--- src/rtl/servo_pwm_bank.sv ---
// servo_pwm_bank
//   Bank of NUM_CH servo/motor PWM channels sharing one frame counter.
//   Every channel has a target high time (tgt) set by writes, clamped to
//   [MIN_PULSE, MAX_PULSE], and an applied high time (cur). cur moves
//   toward tgt by at most SLEW clocks, and only at frame wrap, so a pulse
//   never changes inside a frame.
//
// Ports
//   clock        system clock
//   resetn       asynchronous active-low reset
//   enable       frame generation enable (counter held at 0 when low)
//   wr_en        single-cycle write strobe
//   wr_ch        channel index for the write (out-of-range index ignored)
//   wr_pulse     requested high time in clocks
//   pwm_out      per-channel PWM outputs (registered)
//   period_start one-cycle frame marker, aligned with the pwm rising edge
//   busy         per-channel flag: applied pulse differs from target
//   wr_clamped   one-cycle flag: the last accepted write was clamped
module servo_pwm_bank #(
  parameter int NUM_CH    = 3,
  parameter int CNT_W     = 20,
  parameter int PERIOD    = 1000000,
  parameter int MIN_PULSE = 50000,
  parameter int MAX_PULSE = 100000,
  parameter int SLEW      = 2048,
  localparam int CH_W     = (NUM_CH > 1) ? $clog2(NUM_CH) : 1
) (
  input  logic              clock,
  input  logic              resetn,
  input  logic              enable,
  input  logic              wr_en,
  input  logic [CH_W-1:0]   wr_ch,
  input  logic [CNT_W-1:0]  wr_pulse,
  output logic [NUM_CH-1:0] pwm_out,
  output logic              period_start,
  output logic [NUM_CH-1:0] busy,
  output logic              wr_clamped
);

  localparam logic [CNT_W-1:0] MIN_P  = CNT_W'(MIN_PULSE);
  localparam logic [CNT_W-1:0] MAX_P  = CNT_W'(MAX_PULSE);
  localparam logic [CNT_W-1:0] MID_P  = CNT_W'((MIN_PULSE + MAX_PULSE) / 2);
  localparam logic [CNT_W-1:0] SLEW_P = CNT_W'(SLEW);
  localparam logic [CNT_W-1:0] LAST_P = CNT_W'(PERIOD - 1);

  logic [CNT_W-1:0]  cnt_q, cnt_d;
  logic [CNT_W-1:0]  tgt_q [NUM_CH];
  logic [CNT_W-1:0]  tgt_d [NUM_CH];
  logic [CNT_W-1:0]  cur_q [NUM_CH];
  logic [CNT_W-1:0]  cur_d [NUM_CH];
  logic [NUM_CH-1:0] pwm_q, pwm_d;
  logic [NUM_CH-1:0] busy_q, busy_d;
  logic              period_start_q, period_start_d;
  logic              wr_clamped_q, wr_clamped_d;

  logic              wr_ok;
  logic              wrap;
  logic [CNT_W-1:0]  wr_val;

  always_comb begin
    wr_ok  = wr_en && (32'(wr_ch) < 32'(NUM_CH));
    wrap   = enable && (cnt_q == LAST_P);
    wr_val = wr_pulse;
    if (wr_pulse < MIN_P) wr_val = MIN_P;
    else if (wr_pulse > MAX_P) wr_val = MAX_P;

    cnt_d          = (!enable || wrap) ? '0 : cnt_q + CNT_W'(1);
    period_start_d = enable && (cnt_q == '0);
    wr_clamped_d   = wr_ok && ((wr_pulse < MIN_P) || (wr_pulse > MAX_P));

    for (int unsigned i = 0; i < NUM_CH; i++) begin
      tgt_d[i] = tgt_q[i];
      cur_d[i] = cur_q[i];
      // Slew step reads tgt_q, so a write landing on the wrap edge only
      // counts from the following wrap.
      if (wrap) begin
        if (tgt_q[i] > cur_q[i]) begin
          cur_d[i] = ((tgt_q[i] - cur_q[i]) <= SLEW_P) ? tgt_q[i] : cur_q[i] + SLEW_P;
        end else begin
          cur_d[i] = ((cur_q[i] - tgt_q[i]) <= SLEW_P) ? tgt_q[i] : cur_q[i] - SLEW_P;
        end
      end
      if (wr_ok && (wr_ch == CH_W'(i))) tgt_d[i] = wr_val;
      pwm_d[i]  = enable && (cnt_q < cur_q[i]);
      // Compared on next-state values so the registered flag matches the
      // registers as they stand after the same edge.
      busy_d[i] = (cur_d[i] != tgt_d[i]);
    end
  end

  always_ff @(posedge clock or negedge resetn) begin
    if (!resetn) begin
      cnt_q          <= '0;
      pwm_q          <= '0;
      busy_q         <= '0;
      period_start_q <= 1'b0;
      wr_clamped_q   <= 1'b0;
      for (int unsigned i = 0; i < NUM_CH; i++) begin
        tgt_q[i] <= MID_P;
        cur_q[i] <= MID_P;
      end
    end else begin
      cnt_q          <= cnt_d;
      pwm_q          <= pwm_d;
      busy_q         <= busy_d;
      period_start_q <= period_start_d;
      wr_clamped_q   <= wr_clamped_d;
      for (int unsigned i = 0; i < NUM_CH; i++) begin
        tgt_q[i] <= tgt_d[i];
        cur_q[i] <= cur_d[i];
      end
    end
  end

  assign pwm_out      = pwm_q;
  assign period_start = period_start_q;
  assign busy         = busy_q;
  assign wr_clamped   = wr_clamped_q;

endmodule

--- config.mk ---
export PLATFORM = asap7
export DESIGN_NAME = servo_pwm_bank
export DESIGN_NICKNAME = d
export VERILOG_FILES = /design/src/rtl/servo_pwm_bank.sv
export SDC_FILE = /design/constraint.sdc
export NUM_CORES = 1
export LEC_CHECK = 0
export BUFFER_PORTS_ARGS = -buffer_cell BUFx3_ASAP7_75t_R
export CAP_MARGIN = 20
export CORE_ASPECT_RATIO = 1.5
export CORE_MARGIN = 1.5
export CORE_UTILIZATION = 60
export CORNER = TC
export CTS_CLUSTER_SIZE = 40
export DETAILED_ROUTE_END_ITERATION = 12
export PLACE_DENSITY = 0.76
export SYNTH_ARGS = -nofsm -noshare
export SYNTH_HDL_FRONTEND = slang
export SYNTH_SLANG_ARGS = --single-unit
--- constraint.sdc ---
# times in ps, capacitances in fF
create_clock -name clock -period 790 [get_ports clock]
set_clock_uncertainty 20 [all_clocks]
set_input_delay 158 -clock clock [delete_from_list [all_inputs] [get_ports clock]]
set_output_delay 158 -clock clock [all_outputs]
set_load 3 [all_outputs]
==> results.py, run 1 <==
metrics = {
    "power_and_ir_drop": {
        "seqPwrFrac_pct": 29.4,
        "netSwitchingFraction_pct": 33.9,
        "intPower_uw": 393,
        "ir_worst_vdd_mv": 1.99,
        "power.switching_uw": 201,
        "power_density_nw_per_um2": 1990,
        "cellLeakagePower_nw": 290,
        "p_comb_share_pct": 24.5,
        "p_clk_share_pct": 46.1,
    },
    "global_route": {
        "track_usage_pct": 14.4,
        "grt_pass1_vias": 20300,
        "overflow": 0,
        "grt_first_pass_wirelength_um": 11100,
        "grt_max_degree": 88,
    },
    "timing": {
        "period_needed_ps": 734,
        "finalHoldViolCount": 0,
        "maxSlewHeadroom_pct": -1.85,
        "timing.hold.ws_ps": 63.7,
        "fin_crit_sh_pct": 92.9,
        "grt_setup_unrepaired": "no",
        "setup_tns_ps": 0,
        "worst_slack_ps": 55.7,
        "maxSlewViolCount": 20,
        "finalSetupViolCount": 0,
        "tightest_slew_ps": 326,
        "max_clock_freq_ghz": 1.36,
    },
    "synth": {
        "yosys-top-cells-area": "DFFASRHQNx1, XNOR2x2, AO21x1",
        "ys_seq_area_share_pct": 19.8,
        "synth_top_area_share_pct": 19.8,
        "ys_warn_count": 1,
        "yosys_register_bits": 148,
        "synthCells": 2283,
        "postSynth.asyncResetShare_pct": 100,
        "avgSynthCellArea_sq_um": 0.124,
        "synth.largest_area_cell": "DFFASRHQNx1",
        "yosys_most_used_dff": "DFFASRHQNx1",
        "yosysUniqueCellTypes": 49,
        "netlist_area_sq_um": 284,
    },
    "route": {
        "drc": 0,
        "drtIter0Drc": 496,
        "drt_first_pass_iters": 4,
        "routedWlPerCell_um": 2.91,
        "vias": 22600,
        "m2_length_um": 2170,
        "avgViaCountPerCell": 8.73,
        "ant_nets": 0,
        "drt-total-wl_um": 7530,
        "m3_length_um": 4400,
        "wl_m4_um": 746,
    },
    "final_layout": {
        "final_cell_mix": "INVx1, AO21x1, AND2x2, NAND2x1",
        "final_layout_size_suffix_gt1_share_pct": 36.1,
        "final_area_sq_um": 298,
        "syn2layout_area_growth_pct": 5.03,
        "fillers": 2510,
        "layout.nets": 2401,
        "diodes": 0,
        "final_common_cell": "INVx1",
        "layout.cells.non_filler": 2583,
    },
    "setup_path": {
        "critPathArrivalTime_ps": 786,
        "crit_required_ps": 842,
        "crit_type": "register to register",
        "crit_path_max_fanout": 14,
        "critPathLaunchType": "register",
        "crit_path_end_kind": "register",
    },
    "placement": {
        "portBuffers": 33,
        "placed_area_sq_um": 291,
        "pre_cts_ws_ps": 72.3,
        "dp_cells": 2552,
        "dp_hpwl_um": 6020,
        "place_congestion": 0.621,
    },
    "outcome": {
        "violations": "slew limit",
        "outcome": "finished, violations left",
    },
    "die": {
        "die_w_um": 20.8,
        "ios": 34,
        "dieArea_sq_um": 615,
        "start_util_pct": 60.5,
        "core_area_sq_um": 469,
        "die_h_um": 29.6,
        "rows": 98,
    },
    "cts": {
        "cts_num_sinks": 148,
        "hold_buffers": 0,
        "ctsResizeCount": 0,
        "cts-root-buf": "BUFx8",
        "clk_pin_slew_ps": 14,
        "clock_latency_ps": 83,
        "cts_buffers": 17,
        "postCtsSetupBuffers": 0,
        "cts_tree": "built",
        "cts.path.max_buffers": 2,
        "h-tree-depth": 4,
    },
    "hold_path": {
        "hp-class": "register to register",
    },
    "flow_run": {
        "drv_cap": 0,
    },
}
-- cell type report --
type | instances | area (sq um) | area share, %
Clock buffer | 22 | 6.04 | 2.03
Clock inverter | 9 | 1.06 | 0.357
Inverter | 196 | 8.59 | 2.88
Multi-Input combinational cell | 1797 | 208 | 69.8
Sequential cell | 148 | 56.1 | 18.8
Tap cell | 196 | 5.72 | 1.92
Tie cell | 148 | 6.47 | 2.17
Timing Repair Buffer | 67 | 6.01 | 2.02
-- worst max-delay path, cell delays in order (launching register included) --
cell and delay [ps]:
DFFASRHQNx1 103, XOR2x2 57, AO211x2 26, AO31x2 29
AO21x1 32, AND4x1 41, OR3x1 20, AND5x1 38
AND5x2 49, AO32x1 77, BUFx3 53, NOR2x1 27
OR3x1 35, AO32x1 30, OR5x1 44, OR3x1 31
-- layer usage --
| metal | GRT usage (%) | up-vias | share of wire, % |
|---|---|---|---|
| M7 | 0.0457 | - | 0.027 |
| M6 | 0.00998 | 2 | 0.013 |
| M5 | 3.14 | 6 | 2.7 |
| M4 | 2.52 | 175 | 9.9 |
| M3 | 35.9 | 1618 | 58 |
| M2 | 26.9 | 12600 | 29 |
| M1 | - | 8189 | - |
-- state kept, by name (all words and copies together), names as in the netlist --
signal / count
cnt_q: 20
tgt_q: 60
busy: 3
wr_clamped: 1
pwm_out: 3
period_start: 1
cur_q: 60
-- cell families after synthesis --
group           Yosys count  synth area share (%)
xor+xnor                211                  12.0
fa+ha+maj                80                  3.70
simple gates            823                  27.5
compound gates          683                  30.2
buf+inv                 337                  6.90
flops                   148                  19.8
other cells               1                0.0154
-- synth_stat cells, drive strengths merged (12+ instances only) --
library cell    n
INV           196
AOI22          15
DFFASRHQN     148
AO21          194
OR3            89
OA21          119
AND2          174
AOI211         23
NAND2         168
AOI21          46
OR2            41
XOR2           65
BUF           141
NOR2           65
MAJ            80
OAI21          56
NAND3          12
OA211          47
OR4            32
AO32           29
AND3          118
AND4           60
NOR3           32
AO211          13
AO31           37
AO22           22
OR5            17
AO221          23
AND5           15
XNOR2         146
OA31           31
-- power by group through the flow --
stage,clock [mW],sequential [mW],combinational [mW]
after floorplan,0,0.170,0.129
after detailed placement,0,0.178,0.143
after global placement,0,0.178,0.142
after global routing,0.282,0.175,0.150
after CTS,0.274,0.175,0.143
final,0.274,0.175,0.145
-- final timing paths --
path | cells after the start | startpoint | to | slack, ps
worst max-delay path | 15 | tgt_q[44] | busy[0] | 56
worst min-delay path | 1 | tgt_q[9] | tgt_q[9] | 64
worst max register to register | 15 | tgt_q[44] | busy[0] | 56
worst min register to register | 1 | tgt_q[9] | tgt_q[9] | 64
max in group asynchronous | 2 | resetn | cur_q[56] | 440
min in group asynchronous | 1 | resetn | cur_q[17] | 65
-- through the flow --
stage	util (%)	total power [mW]
finish	63.6	0.594
global placement	62.1	0.319
floorplan	-	0.299
detailed placement	62.1	0.321
global route	63.6	0.608
CTS	63.6	0.592
Note: power is estimated with default switching activity, not from simulation.
==> run 2, diff against run 1 <==
--- a/config.mk
+++ b/config.mk
@@ -7,13 +7,15 @@
 export LEC_CHECK = 0
 export BUFFER_PORTS_ARGS = -buffer_cell BUFx3_ASAP7_75t_R
 export CAP_MARGIN = 20
+export CELL_PAD_IN_SITES_DETAIL_PLACEMENT = 1
+export CELL_PAD_IN_SITES_GLOBAL_PLACEMENT = 1
 export CORE_ASPECT_RATIO = 1.5
 export CORE_MARGIN = 1.5
-export CORE_UTILIZATION = 60
+export CORE_UTILIZATION = 52
 export CORNER = TC
 export CTS_CLUSTER_SIZE = 40
 export DETAILED_ROUTE_END_ITERATION = 12
-export PLACE_DENSITY = 0.76
+export PLACE_DENSITY = 0.81
 export SYNTH_ARGS = -nofsm -noshare
 export SYNTH_HDL_FRONTEND = slang
 export SYNTH_SLANG_ARGS = --single-unit
==> results.py, run 2 (same netlist as run 1, synthesis figures left out) <==
metrics = {
    "flow_run": {
        "drv_cap": 0,
    },
    "cts": {
        "cts_tree": "built",
        "cts_buffers": 17,
        "cts-root-buf": "BUFx8",
        "cts_num_sinks": 148,
        "postCtsSetupBuffers": 0,
        "cts.path.max_buffers": 2,
        "ctsResizeCount": 0,
        "hold_buffers": 0,
        "h-tree-depth": 4,
        "clk_pin_slew_ps": 13,
        "clock_latency_ps": 82,
    },
    "setup_path": {
        "crit_path_end_kind": "register",
        "critPathArrivalTime_ps": 794,
        "crit_required_ps": 841,
        "max_stage_delay_ps": 98,
        "cp_slowest_cell": "DFFASRHQNx1",
        "cpMostUsedCell": "OR5x1",
        "crit_type": "register to register",
        "rrSetupSlack_ps": 47,
        "crit_chain": "XNOR2x2 -> AND4x1 -> AND3x1 -> AO22x1 -> OA21x2 -> OR3x1 -> AO222x2 -> OR5x1 -> OR4x1 -> AND3x1 -> OA21x2 -> OR5x1 -> OR4x1 -> OR5x1",
        "crit_path_max_fanout": 16,
        "critPathLaunchType": "register",
    },
    "timing": {
        "maxSlewViolCount": 0,
        "maxSlewHeadroom_pct": 6.94,
        "period_needed_ps": 743,
        "max_clock_freq_ghz": 1.35,
        "finalHoldViolCount": 0,
        "worst_slack_ps": 46.9,
        "finalSetupViolCount": 0,
        "fin_crit_sh_pct": 94.1,
        "setup_tns_ps": 0,
        "tightest_slew_ps": 298,
        "grt_setup_unrepaired": "no",
    },
    "final_layout": {
        "final_layout_size_suffix_gt1_share_pct": 36.0,
        "syn2layout_area_growth_pct": 5.14,
        "final_common_cell": "INVx1",
        "diodes": 0,
        "layout.nets": 2398,
        "final_area_sq_um": 298,
        "final_cell_mix": "INVx1, AO21x1, AND2x2, NAND2x1",
        "reg_top3": "cur_q: 60 flops, tgt_q: 60 flops, cnt_q: 20 flops",
    },
    "die": {
        "rows": 105,
        "core_area_sq_um": 539,
        "die_w_um": 22.1,
        "dieArea_sq_um": 698,
        "start_util_pct": 52.7,
        "die_h_um": 31.6,
        "ios": 34,
    },
    "route": {
        "drt_first_pass_iters": 4,
        "avgViaCountPerCell": 8.84,
        "routedWlPerCell_um": 3.22,
        "drtIter0Drc": 479,
        "ant_nets": 0,
        "drc": 0,
        "vias": 22900,
        "drt-total-wl_um": 8340,
    },
    "global_route": {
        "overflow": 0,
        "grt_pass1_vias": 21000,
        "grt_first_pass_wirelength_um": 12200,
        "track_usage_pct": 14.0,
        "grt_max_degree": 98,
    },
    "power_and_ir_drop": {
        "power_density_nw_per_um2": 2050,
        "cellLeakagePower_nw": 291,
        "ir_worst_vdd_mv": 1.86,
        "total_power_uw": 610,
    },
    "outcome": {
        "outcome": "finished, final reports clean",
    },
    "placement": {
        "dp_hpwl_um": 6770,
        "place_congestion": 0.631,
        "pre_cts_ws_ps": 63.3,
        "portBuffers": 33,
        "placed_area_sq_um": 291,
    },
    "hold_path": {
        "hp-class": "input pin to asynchronous set/reset pin",
    },
}
[run 2: cell types whose count changed in the layout (fill, tap and decap cells not counted), sizes merged]
cell | previous run | this run
INV | 204 | 201
BUF | 89 | 90
CKINVDC | 1 | 0
[run 2: final timing paths]
kind,cells past startpoint,end,from
max in group asynchronous,2,cur_q[43],resetn
worst min-delay path,1,tgt_q[17],resetn
min in group clock,2,cur_q[18],cur_q[18]
worst max register to register,14,busy[1],cur_q[26]
worst min register to register,2,cur_q[18],cur_q[18]
worst max-delay path,14,busy[1],cur_q[26]
[run 2: where the power goes]
part	internal (mW)	switching (mW)	total, mW
Clock	0.182	0.105	0.286
Sequential	0.161	0.0129	0.174
Combinational	0.0655	0.0840	0.150
[run 2: per-layer routing]
layer  GRT usage [%]  wire, um
M7                 0         1
M2              26.8      2560
M6                 0         1
M3              34.7      4880
M4              1.79       637
M5              3.16       265
[run 2: stage by stage]
stage	cells	hold slack, ps	util, %
finish	2594	59.8	55.4
global route	2594	57.3	55.4
CTS	2594	63.7	55.4
detailed placement	2563	64.7	54.0
global placement	2563	63.7	54.0
floorplan	2430	55.3	-
[run 2: cell type report]
class | instances | area (sq um)
fillers | 3899 | 241
flip-flops and latches | 148 | 56.1
tie cells | 148 | 6.47
clock inverters | 5 | 0.423
inverters | 196 | 8.59
multi-input cells | 1797 | 208
well taps | 210 | 6.12
clock buffers | 26 | 6.79
repair buffers | 64 | 5.80
[run 2: worst max-delay path, delay by kind of cell, from the launching register on]
kind             cells  cell delay (ps)
AND/OR/NAND/NOR      9              392
flip-flops           1               98
XOR/XNOR             1               58
AO/OA/AOI/OAI        4              152
==> run 3, diff against run 2 <==
==> constraint.sdc (replaced) <==
# times in ps, capacitances in fF
create_clock -name clock -period 800 [get_ports clock]
set_clock_uncertainty 20 [all_clocks]
set_input_delay 160 -clock clock [delete_from_list [all_inputs] [get_ports clock]]
set_output_delay 160 -clock clock [all_outputs]
set_load 3 [all_outputs]
==> results.py, run 3 (same netlist as run 1, synthesis figures left out) <==
metrics = {
    "global_route": {
        "grt_first_pass_wirelength_um": 12400,
        "grt_max_degree": 103,
        "grt_pass1_vias": 21100,
        "track_usage_pct": 14.3,
        "overflow": 0,
    },
    "cts": {
        "cts_buffers": 17,
        "cts_tree": "built",
        "clock_latency_ps": 83,
        "cts.path.max_buffers": 2,
        "h-tree-depth": 4,
        "hold_buffers": 0,
        "postCtsSetupBuffers": 0,
        "ctsResizeCount": 0,
        "cts-root-buf": "BUFx8",
        "clk_pin_slew_ps": 15,
        "cts_num_sinks": 148,
    },
    "setup_path": {
        "max_stage_delay_ps": 97,
        "crit_path_end_kind": "register",
        "crit_chain": "XNOR2x2 -> AND4x1 -> AND3x1 -> AO22x1 -> OA21x2 -> OR3x1 -> AO222x2 -> OR5x1 -> OR4x1 -> AND3x1 -> OA21x2 -> OR5x1 -> OR4x1 -> OR5x1",
        "path_buf_inv": 0,
        "regToRegStartpoint": "cur_q[26]",
        "rrSetupSlack_ps": 65,
        "critPathArrivalTime_ps": 788,
        "r2r_end": "busy[1]",
        "cp_top_family": "simple AND/OR/NAND/NOR gates",
        "crit_type": "register to register",
        "crit_path_max_fanout": 16,
        "critPathLaunchType": "register",
        "cpMostUsedCell": "OR5x1",
        "cp_slowest_cell": "DFFASRHQNx1",
        "reg2reg_depth": 14,
        "crit_required_ps": 852,
    },
    "final_layout": {
        "diodes": 0,
        "syn2layout_area_growth_pct": 5.31,
        "final-seq-area_sq_um": 56.1,
        "final_common_cell": "INVx1",
        "final_layout_size_suffix_gt1_share_pct": 36.1,
        "final_cell_mix": "INVx1, AO21x1, AND2x2, NAND2x1",
        "fillers": 3858,
        "layout.nets": 2400,
        "reg_top3": "cur_q: 60 flops, tgt_q: 60 flops, cnt_q: 20 flops",
        "final_area_sq_um": 299,
        "multi_input_area_sq_um": 208,
    },
    "power_and_ir_drop": {
        "power_density_nw_per_um2": 2000,
        "ir_worst_vdd_mv": 1.89,
        "cellLeakagePower_nw": 291,
    },
    "die": {
        "start_util_pct": 52.7,
        "core_area_sq_um": 539,
        "die_w_um": 22.1,
        "die_h_um": 31.6,
        "dieArea_sq_um": 698,
        "ios": 34,
        "rows": 105,
    },
    "placement": {
        "portBuffers": 33,
        "dp_hpwl_um": 6870,
        "placed_area_sq_um": 291,
        "place_congestion": 0.677,
    },
    "timing": {
        "setup_tns_ps": 0,
        "tightest_slew_ps": 240,
        "max_clock_freq_ghz": 1.36,
        "maxSlewViolCount": 0,
        "maxSlewHeadroom_pct": 24.9,
        "period_needed_ps": 735,
        "finalHoldViolCount": 0,
        "finalSetupViolCount": 0,
        "fin_crit_sh_pct": 91.9,
        "grt_setup_unrepaired": "no",
    },
    "flow_run": {
        "drv_cap": 0,
    },
    "route": {
        "routedWlPerCell_um": 3.26,
        "drc": 0,
        "vias": 22900,
        "drtIter0Drc": 514,
        "drt_first_pass_iters": 5,
        "avgViaCountPerCell": 8.84,
        "ant_nets": 0,
        "drt-total-wl_um": 8470,
    },
    "outcome": {
        "outcome": "finished, final reports clean",
    },
    "hold_path": {
        "hp-class": "input pin to asynchronous set/reset pin",
    },
}
run 3: cell types whose count changed in the layout (fill, tap and decap cells not counted):
cell	previous run	this run
INVx3	2	3
BUFx8	4	3
BUFx10	5	1
INVx4	2	0
BUFx3	61	63
CKINVDCx6p67	0	2
INVx8	0	1
INVx6	0	6
BUFx2	2	0
run 3: worst max path at each step:
stage | start | endpoint | slack [ps] | cells after the start
2_1_floorplan | cur_q[4] | busy[2] | 166 | 15
3_3_place_gp | cur_q[26] | busy[1] | 86 | 14
3_5_place_dp | cur_q[26] | busy[1] | 80 | 14
4_1_cts | cur_q[26] | busy[1] | 75 | 14
5_1_grt | cur_q[26] | busy[1] | 53 | 14
6_report | cur_q[26] | busy[1] | 65 | 14
run 3: per-layer routing:
| layer | vias up | track usage, % | wire (um) |
|---|---|---|---|
| M1 | 8190 | - | - |
| M2 | 13200 | 27.3 | 2610 |
| M3 | 1391 | 34.5 | 4840 |
| M4 | 191 | 2.09 | 652 |
| M5 | 6 | 4.31 | 350 |
| M6 | 4 | 0.0541 | 5 |
| M7 | - | 0.207 | 14 |
run 3: layout make-up:
class                           instances  share of cell area [%]
Multi-Input combinational cell       1797                    69.6
Tap cell                              210                    2.05
Tie cell                              148                    2.17
Clock buffer                           19                    1.89
Timing Repair Buffer                   66                    2.00
Clock inverter                         13                   0.625
Sequential cell                       148                    18.8
Inverter                              196                    2.87
run 3: worst register-to-register path: stages (launching register included):
cell and delay, ps:
DFFASRHQNx1 97, XNOR2x2 61, AND4x1 31, AND3x1 22, AO22x1 42, OA21x2 43, OR3x1 32, AO222x2 42
OR5x1 44, OR4x1 84, AND3x1 54, OA21x2 29, OR5x1 46, OR4x1 40, OR5x1 40
run 3: where the power goes:
group / total, mW / internal, mW / switching, mW
Clock: 0.279 / 0.161 / 0.119
Sequential: 0.172 / 0.159 / 0.0129
Combinational: 0.148 / 0.0646 / 0.0827
Total: 0.599 / 0.384 / 0.214
run 3: metrics by stage:
step / power [mW] / std cells / hold WS [ps] / worst slack (ps) / util (%)
after floorplan: 0.295 / 2430 / 55.3 / 166 / -
after global placement: 0.319 / 2565 / 64.2 / 85.7 / 54.1
after detailed placement: 0.321 / 2565 / 65.3 / 80.5 / 54.1
after CTS: 0.597 / 2597 / 61.9 / 75.4 / 55.5
after global routing: 0.612 / 2597 / 59.3 / 53.1 / 55.5
final: 0.599 / 2597 / 59.7 / 64.8 / 55.5
